### config.mk
export PLATFORM = asap7
export DESIGN_NAME = wfifo_wr_arbiter_flat
export DESIGN_NICKNAME = d
export VERILOG_FILES = /design/src/rtl/wfifo_wr_arbiter_if.sv /design/src/rtl/wfifo_wr_arbiter.sv /design/src/flat_wrapper.sv
export SDC_FILE = /design/constraint.sdc
export NUM_CORES = 1
export LEC_CHECK = 0
export BUFFER_PORTS_ARGS = -buffer_cell BUFx2_ASAP7_75t_R
export CAP_MARGIN = 40
export CORE_MARGIN = 1.2
export CORE_UTILIZATION = 45
export CORNER = BC
export DETAILED_ROUTE_END_ITERATION = 6
export PLACE_DENSITY = 0.9
export SYNTH_ARGS = -nofsm -noshare
export SYNTH_HDL_FRONTEND = slang
export SYNTH_SLANG_ARGS = --single-unit
### constraint.sdc
# times in ps, capacitances in fF
create_clock -name wclk -period 230 [get_ports wclk]
set_input_delay 0 -clock wclk [delete_from_list [all_inputs] [get_ports wclk]]
set_output_delay 0 -clock wclk [all_outputs]
set_load 10 [all_outputs]
### src/rtl/wfifo_wr_arbiter_if.sv
// Bundle between NREQ write-domain requesters, the shared FIFO write port and the
// arbiter: the slave modport is the arbiter's view, master is the requester/FIFO side.
interface wfifo_wr_arbiter_if #(
  parameter int NREQ     = 4,
  parameter int DATASIZE = 8
);
  logic [NREQ-1:0]          req;
  logic [NREQ-1:0]          last;
  logic [NREQ*DATASIZE-1:0] data;
  logic                     full;
  logic                     winc;
  logic [DATASIZE-1:0]      wdata;
  logic [NREQ-1:0]          ack;
  logic [NREQ-1:0]          grant;
  logic                     busy;

  modport master (
    output req, last, data, full,
    input  winc, wdata, ack, grant, busy
  );

  modport slave (
    input  req, last, data, full,
    output winc, wdata, ack, grant, busy
  );
endinterface

### src/rtl/wfifo_wr_arbiter.sv
// Round-robin, packet-granular arbiter sharing one async-FIFO write port among NREQ requesters.
// Optional WARB_BURST_LIMIT_EN: a grant is also released after MAX_BURST transferred beats.
module wfifo_wr_arbiter #(
  parameter int NREQ      = 4,
  parameter int DATASIZE  = 8,
  parameter int MAX_BURST = 16
) (
  input  logic              wclk,
  input  logic              w_rst,
  wfifo_wr_arbiter_if.slave bus
);

  localparam int IDXW = (NREQ > 1) ? $clog2(NREQ) : 1;

  typedef enum logic {
    IDLE = 1'b0,
    LOCK = 1'b1
  } state_t;

  state_t              state_q, state_d;
  logic [NREQ-1:0]     grant_q, grant_d;
  logic [IDXW-1:0]     owner_q, owner_d;
  logic [IDXW-1:0]     rr_q, rr_d;

  logic [DATASIZE-1:0] data_arr [NREQ];
  logic [IDXW-1:0]     cand_idx [NREQ];
  logic [NREQ-1:0]     cand_req;
  logic                win_found;
  logic [IDXW-1:0]     win_idx;
  logic                owner_req;
  logic                owner_last;
  logic                xfer;
  logic                burst_done;
  logic                release_pkt;

  genvar gi;

  generate
    for (gi = 0; gi < NREQ; gi++) begin : g_unpack
      assign data_arr[gi] = bus.data[gi*DATASIZE +: DATASIZE];
    end

    // Candidate gi is the requester gi places after the rr pointer, wrapping at NREQ.
    for (gi = 0; gi < NREQ; gi++) begin : g_cand
      logic [IDXW:0] sum;
      assign sum          = {1'b0, rr_q} + (IDXW+1)'(gi);
      assign cand_idx[gi] = (sum >= (IDXW+1)'(NREQ)) ? IDXW'(sum - (IDXW+1)'(NREQ))
                                                      : sum[IDXW-1:0];
      assign cand_req[gi] = bus.req[cand_idx[gi]];
    end
  endgenerate

  always_comb begin
    win_found = 1'b0;
    win_idx   = '0;
    for (int k = NREQ - 1; k >= 0; k--) begin
      if (cand_req[k]) begin
        win_found = 1'b1;
        win_idx   = cand_idx[k];
      end
    end
  end

  assign owner_req   = bus.req[owner_q];
  assign owner_last  = bus.last[owner_q];
  assign xfer        = (state_q == LOCK) & owner_req & ~bus.full;
  assign release_pkt = xfer & (owner_last | burst_done);

`ifdef WARB_BURST_LIMIT_EN
  localparam int CNTW = $clog2(MAX_BURST + 1);

  logic [CNTW-1:0] beat_cnt_q, beat_cnt_d;

  assign burst_done = (beat_cnt_q == CNTW'(MAX_BURST - 1));

  always_comb begin
    beat_cnt_d = beat_cnt_q;
    if (release_pkt) begin
      beat_cnt_d = '0;
    end else if (xfer) begin
      beat_cnt_d = beat_cnt_q + 1'b1;
    end
  end

  always_ff @(posedge wclk or posedge w_rst) begin
    if (w_rst) begin
      beat_cnt_q <= '0;
    end else begin
      beat_cnt_q <= beat_cnt_d;
    end
  end
`else
  // Legal MAX_BURST is >= 1, so this is constant 0: only a last beat releases.
  assign burst_done = (MAX_BURST < 1);
`endif

  always_comb begin
    state_d = state_q;
    grant_d = grant_q;
    owner_d = owner_q;
    rr_d    = rr_q;
    case (state_q)
      IDLE: begin
        if (win_found) begin
          state_d = LOCK;
          owner_d = win_idx;
          grant_d = NREQ'(1) << win_idx;
        end
      end
      LOCK: begin
        if (release_pkt) begin
          state_d = IDLE;
          grant_d = '0;
          rr_d    = (owner_q == IDXW'(NREQ - 1)) ? '0 : owner_q + 1'b1;
        end
      end
      default: begin
        state_d = IDLE;
        grant_d = '0;
      end
    endcase
  end

  always_ff @(posedge wclk or posedge w_rst) begin
    if (w_rst) begin
      state_q <= IDLE;
      grant_q <= '0;
      owner_q <= '0;
      rr_q    <= '0;
    end else begin
      state_q <= state_d;
      grant_q <= grant_d;
      owner_q <= owner_d;
      rr_q    <= rr_d;
    end
  end

  assign bus.winc  = xfer;
  assign bus.wdata = data_arr[owner_q];
  assign bus.ack   = xfer ? grant_q : '0;
  assign bus.grant = grant_q;
  assign bus.busy  = (state_q == LOCK);

endmodule

### src/flat_wrapper.sv
// flat-port wrapper written by rule: the top's interface ports become plain ports
module wfifo_wr_arbiter_flat 
#(
  parameter int NREQ      = 4,
  parameter int DATASIZE  = 8,
  parameter int MAX_BURST = 16
)
  (wclk, w_rst, bus_req, bus_last, bus_data, bus_full, bus_winc, bus_wdata, bus_ack, bus_grant, bus_busy);
  wfifo_wr_arbiter_if #(.NREQ(NREQ), .DATASIZE(DATASIZE)) bus_i ();
  input  logic wclk;
  input  logic w_rst;
  input wire logic [$bits(bus_i.req)-1:0] bus_req;
  input wire logic [$bits(bus_i.last)-1:0] bus_last;
  input wire logic [$bits(bus_i.data)-1:0] bus_data;
  input wire logic [$bits(bus_i.full)-1:0] bus_full;
  output wire logic [$bits(bus_i.winc)-1:0] bus_winc;
  output wire logic [$bits(bus_i.wdata)-1:0] bus_wdata;
  output wire logic [$bits(bus_i.ack)-1:0] bus_ack;
  output wire logic [$bits(bus_i.grant)-1:0] bus_grant;
  output wire logic [$bits(bus_i.busy)-1:0] bus_busy;
  assign bus_i.req = bus_req;
  assign bus_i.last = bus_last;
  assign bus_i.data = bus_data;
  assign bus_i.full = bus_full;
  assign bus_winc = bus_i.winc;
  assign bus_wdata = bus_i.wdata;
  assign bus_ack = bus_i.ack;
  assign bus_grant = bus_i.grant;
  assign bus_busy = bus_i.busy;
  wfifo_wr_arbiter #(.NREQ(NREQ), .DATASIZE(DATASIZE), .MAX_BURST(MAX_BURST)) u_core (.wclk(wclk), .w_rst(w_rst), .bus(bus_i));
endmodule
==> results of run 1 <==
-- per-stage QoR --
| stage | worst slack (ps) | util [%] | hold slack, ps | power (uW) | area, sq um |
|---|---|---|---|---|---|
| floorplan | 55.3 | - | -2.86 | 711 | 14.5 |
| global placement | 31.5 | 65.6 | 10.8 | 801 | 19.7 |
| detailed placement | 26.9 | 65.6 | 11.7 | 809 | 19.7 |
| CTS | 11.9 | 67.1 | 5.88 | 852 | 20.1 |
| global route | 12.7 | 67.9 | 5.72 | 893 | 20.4 |
| finish | 22.0 | 67.9 | 5.94 | 863 | 20.4 |
-- layout by cell type, fill, tap and decap left out, types with 2 or more instances in the layout --
cell type and n:
OAI22x1 2, OR3x1 4, BUFx3 5, TIEHIx1 9, NOR2x1 5, OR2x2 8
AO21x2 2, OA211x2 3, OA22x2 2, INVx1 14, AO21x1 19, BUFx2 66
NAND2x1 6, DFFASRHQNx1 9, AND2x2 19, OA21x2 14, OAI21x1 4
-- timing repair --
action,in CTS,in global routing
endpoints found under the hold margin,9,0
setup buffers,0,2
setup endpoints to repair,0,1
hold buffers,2,0
-- area by class of cell --
type	instances	area [sq um]	area share (%)
Sequential cell	9	3.41	16.7
Inverter	15	0.700	3.43
Clock buffer	4	0.292	1.43
Timing Repair Buffer	68	5.10	25.0
Tap cell	40	1.17	5.72
Multi-Input combinational cell	95	9.32	45.7
Tie cell	9	0.394	1.93
-- sequential cells by signal, summed over array words and instances, names as in the netlist --
name,count
u_core.bus.busy,1
u_core.bus.grant,4
u_core.owner_q,2
u_core.rr_q,2
-- kinds of logic after synthesis --
kind of cell	share of synthesized area, %
AO/OA/AOI/OAI	36.2
XOR/XNOR	1.13
buffers and inverters	9.97
flip-flops	24.0
other	0.308
AND/OR/NAND/NOR	28.4
-- power breakdown --
group / total [uW] / leakage [uW] / switching [uW] / internal [uW]
registers: 128 / 0.00103 / 33.2 / 94.7
clock network: 42.8 / 0.000174 / 19.8 / 23.0
logic: 692 / 0.0103 / 406 / 286
total: 863 / 0.0115 / 459 / 404
-- routing by layer --
layer  track usage (%)  vias up
M2                11.2      687
M6                   0        0
M5                5.52        0
M1                   -      562
M3                13.4      102
M4                2.73       48
M7                   0        -
-- worst paths after layout --
path / cells after the start / to / start
worst max-delay path: 5 / bus_ack[0] / u_core.owner_q[0]
worst min-delay path: 4 / u_core.bus.grant[3] / w_rst
worst max register to register: 5 / u_core.bus.grant[3] / u_core.owner_q[0]
worst min register to register: 1 / u_core.bus.grant[1] / u_core.bus.grant[1]
max in group asynchronous: 4 / u_core.bus.grant[0] / w_rst
min in group wclk: 4 / u_core.bus.grant[1] / bus_req[3]
-- critical path: cells and delay by family (launching register included) --
kind	cells	cell delay, ps
buffers and inverters	1	27
flip-flops	1	69
AO/OA/AOI/OAI	2	48
AND/OR/NAND/NOR	2	31
==> impl.org, run 1 <==
** Flow run
- Maxcap violations :: 0

** Detailed routing
- After detailed routing, the number of remaining DRC violations is 0.
- In this run the remaining antenna-violating nets after routing total 0.
- Detailed-routing iteration count for the pre-antenna-repair pass :: 2
- Routed M4 length :: 33 microns
- Number of DRC markers in iteration 0 :: 41
- Across all layers, the routed design uses 1399 vias.
- Final wirelength :: 359 microns
- After detailed routing, the number of vias per cell comes to 5.83.
- After detailed routing, the average wire length per cell comes to 1.50 microns.
- M3 Routed Length :: 169 microns
- In this run the top signal layer used is M5.
- After detailed routing, the wire length on M2 is 103 microns.

** Clock network
- TritonCTS built the clock tree.
- After clock tree synthesis, the clock-pin slew on the worst setup and hold paths is 13 ps.
- Post-CTS Resized :: 0
- CTS buffer count :: 3
- Clock insertion delay at the later pin of the skew report :: 28 ps
- The clock drives 9 sinks.
- Buffers from clock root to sink, at most :: 2
- # H-tree levels :: 1
- The tree is rooted in a BUFx2.

** STA
- Slew Limit Headroom :: 78.1%
- Period Utilization, post-route :: 90.4%
- Unrepaired setup endpoints after global routing :: no
- Measured slew at the worst slew-check pin :: 69.9 ps
- Fmax achieved :: 4810 MHz
- The final max-slew violation count is 0.
- Setup violations remaining at the end of the flow were counted as 0.
- Tmin final :: 208 ps
- Between clock sinks in the finished design, the worst skew comes to 1.46 ps.
- For the final routed database, the setup TNS stands at 0 ps.
- The hold violation total from the final report was 0.

** Global route
- Maximum number of pins on one net before global-route repair :: 19
- Wire length of the first global-routing pass :: 575 microns
- Grt total ovfl :: 0
- Total GRT Usage :: 6.67%
- Vias in the first global route :: 1452

** Synth
- Of the synthesized area, sequential elements account for 24.0%.
- Distinct cell type count after synthesis :: 27
- The top cell type by area accounts for 24.0% of the synthesized area.
- Register bit count reported by yosys :: 9
- Mean post-synth cell area :: 0.112 sq um
- The largest total area in the synthesized netlist belongs to DFFASRHQNx1.
- Yosys warning count :: 1
- By count the netlist is led by AND2x2 (19), AO21x1 (19), INVx1 (14), OA21x2 (14), DFFASRHQNx1 (9).
- Synthesis produced 127 cells.
- Post-synthesis async set-or-reset flop share :: 100%
- Leading cell types by total area after synthesis :: DFFASRHQNx1 (24%), AND2x2 (12%), AO21x1 (12%), OA21x2 (10%), OR2x2 (4.9%)
- Most instantiated flip-flop cell in the synthesis netlist :: DFFASRHQNx1
- Cell area after technology mapping :: 14.2 sq um

** Floorplan
- The die is 8.01 microns tall.
- Row Count :: 20
- Initial cell density of the core :: 47.2%
- Std-Cell Core Area :: 30.0 sq um
- Die Wd :: 8.01 microns
- Pin placement for this block handled 61 I/O pins.
- Die Footprint :: 64.2 sq um

** Setup path
- Data on the critical path arrives at its endpoint at 208 ps.
- Along the worst path, the maximum fanout reaches 12.
- Setup slack on the worst reg-to-reg path comes out at 36 ps.
- CP Data Required Time :: 230 ps
- Largest stage delay on the critical path :: 69 ps
- Setup Crit Path Kind :: register to output port
- STA classifies the critical path endpoint as an output port.
- Category of the worst setup path launch point :: register
- The critical path goes through NAND2x1 > OA21x2 > OA22x2 > NOR2x1 > BUFx2.
- Cell with the largest stage delay on the worst path :: DFFASRHQNx1

** Placement
- Once placement completed, the tool counted placed cells totaling 232.
- During placement, the flow inserted port buffers numbering 60.
- Routability congestion estimate :: 0.478
- Detailed placement HPWL :: 315 microns

** Cells and area
- Diode insertion count for antenna repair :: 0
- After filler insertion, the fill cell instance count of the layout stands at 166.
- Of the cells placed in the final design, the portion with a size suffix greater than 1 is 61.0%.
- Area Growth Syn to Fin :: 43.7%
- Number of cells in the finished layout apart from fillers :: 240
- The net count of the finished layout is 244.

** Power
- For this design the static power due to leakage is 0.0115 uW.
- Power spread over the standard cell area amounts to 42300 nW/um^2.
- IR analysis of the VDD net gives a maximum drop of 0.0194 V.

** Run status
- Run status :: complete, no violations

** Hold path
- Classification of the worst-slack hold path :: input port to async pin
Power figures use the tool's default switching activity.
==> inputs of run 2 (changes only) <==
- MAX_ROUTING_LAYER: default -> M5
==> run 2 against run 1 <==
Compared with the run above:
- power shrank 1.6%
- critical path type unchanged
- clock power is essentially flat
- register-to-register slack lost 14 ps
- critical endpoint is now bus_ack[2]
- setup slack lost 13 ps
- first-iteration DRC count shrank 4.9%
- die area is the same
- combinational power shrank 3.5%
- critical path depth is the same
- largest power group unchanged
==> impl.org, run 2 (same netlist as run 1, synthesis figures left out) <==
** STA
- Max Slew Vio Count :: 0
- Based on the critical path, the design can be clocked at up to 4530 MHz.
- Setup-failing EPs final :: 0
- Worst Clk Skew :: 1.59 ps
- Measured slew at the worst slew-check pin :: 71.1 ps
- Unrepaired setup endpoints after global routing :: no
- Setup slack of the critical path after layout :: 9.11 ps
- Tmin final :: 221 ps
- Setup total negative slack on the finished layout was measured at 0 ps.
- In this run the tightest slew margin relative to its limit is 77.8%.
- The hold violation total from the final report is 0.
- Dividing the final minimum period by the clock period gives 96.0%.

** Global route
- The via count of the first global-routing pass is 1457.
- After global routing the overflow that remains totals 0.
- Total GRT Usage :: 8.85%
- Wire length of the first global-routing pass :: 596 microns
- Entering global routing, the biggest net connects 19 pins.

** Cells and area
- Highest-count cells in the layout ignoring fill and taps :: BUFx2 (66), AND2x2 (19), AO21x1 (19)
- The count of cells in the finished layout, fillers not included, comes to 238.
- Layout Utilization :: 67.1%
- Diode insertion count for antenna repair :: 0
- Most common library cell in the layout ignoring fill and taps :: BUFx2
- Summing all non-filler instances in the final layout gives an area of 20.1 sq um.
- Area Growth Syn to Fin :: 42.0%
- Flip-flop count of the largest register, all copies and words added :: 4
- Share of post-route cells with drive strength above 1 :: 60.6%
- The net count of the finished layout is 242.

** Placement
- Routability congestion estimate :: 0.511
- Pre-CTS setup slack :: 26.7 ps
- Total instance count after detailed placement :: 232
- Detailed placement HPWL :: 317 microns
- After detailed placement, the total cell area comes to 19.7 sq um.
- In this run the tool buffered the top-level ports with 60 buffer cells.

** Setup path
- Slack of the worst reg-to-reg path :: 22 ps
- Worst Path Max Fanout :: 18
- Endpoint arrival time on the critical path :: 221 ps
- The worst setup path is of the register to output port kind.
- The worst setup path is launched from a register.
- Largest stage delay on the critical path :: 69 ps
- CP Data Required Time :: 230 ps
- The worst setup path is captured at an output port.
- Kind of cell adding the most delay to the critical path :: flip-flops
- The largest individual stage delay along the critical path comes from the cell DFFASRHQNx1.
- The critical path goes through INVx4 > OR3x1 > OA22x2 > NOR2x1 > BUFx2.
- Buf/Inv on CP :: 2

** Detailed routing
- Detailed-routing iteration count for the pre-antenna-repair pass :: 3
- M2 Routed Length :: 103 microns
- In this run the top signal layer used is M5.
- Dividing the detail-routed wire length by the instance count gives 1.50 microns.
- Residual DRC :: 0
- Number of DRC markers in iteration 0 :: 39
- The routed design uses 28 microns of M4 wire.
- Detail-routed via count per cell :: 5.80
- The count of nets left with antenna violations once routing finished came out at 0.
- Wire segments on M3 add up to 179 microns in the final route.
- Summing over every cut layer, the via total after detailed routing is 1380.
- Wires add up to 358 microns.

** Clock network
- CTS placed an instance of BUFx2 at the clock tree root.
- In this run, post-CTS repair resized a total of 0 instances.
- TritonCTS built the clock tree.
- CTS saw 9 sinks.
- CTS buffer count :: 3
- CTS clk-pin slew, worst paths :: 12 ps
- # H-tree levels :: 1
- At the later pin of the worst-skew pair, clock insertion delay measures 28 ps.
- The clock passes through at most 2 buffers.

** Floorplan
- The floorplan step set the die width to 8.01 microns.
- For this configuration, the core starts out at a cell density of 47.2%.
- Std-Cell Core Area :: 30.0 sq um
- Row Count :: 20
- Io pins :: 61
- In this run the vertical extent of the chip is 8.01 microns.
- The die covers 64.2 sq um.

** Power
- Peak VDD IR :: 0.0216 V
- Leak Pwr :: 0.0113 uW
- Power density over the cells :: 42100 nW/um^2

** Flow run
- Maxcap violations :: 0

** Hold path
- The tightest min-delay check is of the input port to async pin type.

** Run status
- The run finished with clean final reports.
-- run 2: cell count changes in the layout (fill, tap and decap cells not counted) --
cell | before | now
BUFx3 | 5 | 4
BUFx6f | 1 | 0
-- run 2: path summary, 6_finish.rpt --
path / from / to / depth (start not counted)
setup / recovery: u_core.owner_q[1] / bus_ack[2] / 5
min in group wclk: bus_req[3] / u_core.bus.grant[1] / 4
hold / removal: w_rst / u_core.bus.grant[2] / 4
setup reg to reg: u_core.owner_q[1] / u_core.bus.grant[0] / 5
max in group asynchronous: w_rst / u_core.bus.grant[3] / 4
hold reg to reg: u_core.bus.grant[1] / u_core.bus.grant[1] / 1
-- run 2: layout make-up --
cell class / count / area [sq um]
Clock buffer: 4 / 0.292
Sequential cell: 9 / 3.41
Tap cell: 40 / 1.17
Multi-Input combinational cell: 95 / 9.32
Inverter: 15 / 0.700
Fill cell: 176 / 9.89
Timing Repair Buffer: 66 / 4.87
Tie cell: 9 / 0.394
-- run 2: worst reg2reg max path, delay by kind of cell (launching register included) --
family	cells	stage delay, ps
compound gates	3	76
flops	1	69
simple gates	1	27
buf+inv	1	24
-- run 2: layer usage --
metal	vias up	track usage, %
M1	558	-
M2	676	11.3
M3	98	14.8
M4	48	2.36
M5	0	4.76
M6	0	-
M7	-	-
-- run 2: through the flow --
step	total power (uW)	hold slack, ps
finish	849	5.36
detailed placement	809	11.7
floorplan	711	-2.86
global placement	801	10.8
CTS	852	5.67
global route	879	5.24
-- run 2: report_power, final --
group | total, uW | internal, uW | switching (uW)
Combinational | 668 | 275 | 393
Clock | 42.8 | 23.0 | 19.9
Sequential | 137 | 94.8 | 42.6
Total | 849 | 393 | 456
-- run 2: repair_timing --
action	in CTS	in global routing
setup buffers	0	0
hold buffers	2	0
hold endpoints to repair	9	0
==> inputs of run 3 (changes only) <==
- GPL_TIMING_DRIVEN: default -> 0
==> run 3 against run 2 <==
Compared with the run above:
- worst hold slack gained 0.89 ps
- global-route usage grew 0.47 points
- sequential share of layout area shrank 0.30 points
- critical path depth grew 1
- largest power group unchanged
- maximum frequency is essentially flat
- combinational power grew 5.5%
==> impl.org, run 3 (same netlist as run 1, synthesis figures left out) <==
** Run status
- The flow ran to the end, and the final reports show no timing, DRC or antenna violations.

** Flow run
- Across the run, the number of max-cap violations was 0.

** Clock network
- # H-tree levels :: 1
- CTS placed an instance of BUFx2 at the clock tree root.
- Clock sink count :: 9
- After clock tree synthesis, the clock-pin slew on the worst setup and hold paths is 13 ps.
- Buffers inserted to repair hold after CTS numbered 2.
- No sink is reached through more buffers than the 2 on the longest clock path.
- The clock reaches the later pin of the worst-skew pair after 29 ps.
- TritonCTS clock tree :: done
- CTS buffer count :: 3
- Gates resized during post-CTS repair numbered 0.
- Post-CTS Setup Inserts :: 0

** Setup path
- The number of buffers and inverters on the critical path is 3.
- Cell with the largest stage delay on the worst path :: DFFASRHQNx1
- STA classifies the critical path startpoint as a register.
- The critical path goes through BUFx6f > BUFx2 > AND2x2 > AO21x1 > OA21x2 > BUFx2.
- Data arrives at the worst endpoint at 221 ps.
- Element type at the critical path end :: output port
- Along the worst path, the maximum fanout reaches 10.
- Largest stage delay on the critical path :: 62 ps
- Counting stages on the worst path, the most repeated cell is BUFx2.
- CP Data Required Time :: 230 ps
- Setup Crit Path Kind :: register to output port
- Grouping stages by cell kind, the critical path spends the most delay in buffers and inverters.

** Cells and area
- In the final layout, the share of cells above drive strength 1 is 61.2%.
- The top cell types in the final layout, fill and taps aside, are BUFx2 (69), AND2x2 (19), AO21x1 (19).
- From synthesis to final layout, the design area changed by 44.6%.
- The number of antenna diodes in the final layout is 0.
- Fill cells in the final layout number 171.
- In the final layout, the multi-input gates occupy 9.32 sq um.
- Combined flip-flop and latch cell area :: 3.41 sq um
- Flip-flop count of the largest register, all copies and words added :: 4
- In the final design database the tool counted 245 nets.
- Layout Utilization :: 68.3%
- Leaving out fill and tap cells, the most frequent cell in the layout is BUFx2.

** STA
- Of the available clock period, the critical path in the final layout requires 96.0%.
- Max Slew Vio Count :: 0
- Measured against its own limit, the worst slew margin works out to 81.9%.
- Setup TNS :: 0 ps
- Post-route worst hold slack :: 6.25 ps
- On the final layout, the worst clock skew is 1.45 ps.
- Tmin final :: 221 ps
- Final hold viol count :: 0
- Measured slew at the worst slew-check pin :: 58.0 ps
- Unrepaired setup endpoints after global routing :: no
- Derived from the worst setup path, the maximum achievable clock frequency is 4530 MHz.
- Setup-failing EPs final :: 0

** Power
- In this run the power spent charging and discharging nets is 466 uW.
- Cell internal power was estimated by the tool at 406 uW.
- Of the total power, the share spent switching nets is 53.4%.
- In this run, the combinational gates consume 80.9% of the power.
- Total power for the finished layout comes to 872 uW.
- Power density over the cells :: 42500 nW/um^2
- Summed over all cells, the static leakage comes to 0.0117 uW.
- Registers are responsible for 14.1% of the overall power.
- Clock power share :: 5.1%
- The worst-case IR drop observed on VDD is 0.0208 V.

** Detailed routing
- Routed signal wires occupy layers up through M5.
- Drt wl/cell :: 1.56 microns
- Detail-routed via count per cell :: 5.80
- Wires add up to 377 microns.
- Residual DRC :: 0
- Before antenna repair, the detailed router went through 2 iterations.
- After the first detailed-routing iteration, the DRC count stood at 37.
- In the detailed route, the total length drawn on M3 is 171 microns.
- Routed M4 length :: 21 microns
- The detailed router put a total of 124 microns of wire on M2.
- Residual antenna-violating net count after detailed routing :: 0
- Count of vias placed by the detailed router :: 1398

** Global route
- For this run the aggregate overflow at the end of global routing stands at 0.
- Total GRT Usage :: 9.32%
- Wire length of the first global-routing pass :: 615 microns
- Vias in the first global route :: 1410
- Entering global routing, the biggest net connects 11 pins.

** Hold path
- The min-delay analysis places its worst path in the category input port to async pin.

** Floorplan
- Std-Cell Core Area :: 30.0 sq um
- Die Span Y :: 8.01 microns
- Die Wd :: 8.01 microns
- Die Footprint :: 64.2 sq um
- Io pins :: 61
- For this configuration, the core starts out at a cell density of 47.2%.
- Row Count :: 20

** Placement
- Routability congestion estimate :: 0.527
- The count of buffers added on input and output ports is 60.
- Summed over all nets, the half-perimeter wirelength after detailed placement is 328 microns.
[run 3: cell count changes in the layout (fill, tap and decap cells not counted), sizes merged]
cell | before | now
BUF | 70 | 73
[run 3: worst paths after layout]
| check | start | endpoint | slack, ps | cells past startpoint |
|---|---|---|---|---|
| min in group wclk | bus_req[3] | u_core.bus.grant[1] | 6 | 4 |
| hold / removal | w_rst | u_core.bus.grant[1] | 6 | 4 |
| max in group asynchronous | w_rst | u_core.owner_q[0] | 212 | 4 |
| setup / recovery | u_core.owner_q[1] | bus_wdata[7] | 9 | 6 |
| setup reg to reg | u_core.owner_q[1] | u_core.bus.grant[0] | 40 | 6 |
| hold reg to reg | u_core.bus.grant[1] | u_core.bus.grant[1] | 43 | 1 |
[run 3: per-layer routing]
metal	vias up	global-route usage, %
M6	0	-
M2	679	13.1
M5	0	6.86
M4	52	1.36
M1	564	-
M3	103	14.0
M7	-	-
[run 3: area by class of cell]
class / count / share of cell area (%)
clock buffers: 4 / 1.42
plain buffers: 7 / 3.48
repair buffers: 62 / 22.0
well taps: 40 / 5.69
multi-input cells: 95 / 45.4
tie cells: 9 / 1.92
flip-flops and latches: 9 / 16.6
inverters: 15 / 3.41
[run 3: worst register-to-register path, delay by kind of cell, from the launching register on]
kind,cells,stage delay [ps]
flip-flops,1,62
AO/OA/AOI/OAI,3,58
buffers and inverters,2,33
AND/OR/NAND/NOR,1,23
[run 3: power by group through the flow]
stage | sequential (uW) | clock, uW | combinational [uW]
final | 123 | 44.2 | 705
after global routing | 124 | 46.4 | 729
after CTS | 123 | 44.2 | 707
after detailed placement | 124 | 0 | 705
after global placement | 123 | 0 | 698
after floorplan | 121 | 0 | 590
[run 3: stage by stage]
stage                     instance area (sq um)  setup slack [ps]  std cells
after floorplan                            14.5              55.3        135
after global placement                     20.1              45.9        235
after detailed placement                   20.1              44.3        235
after CTS                                  20.5              11.2        241
after global routing                       20.5              3.67        241
final                                      20.5              9.15        241
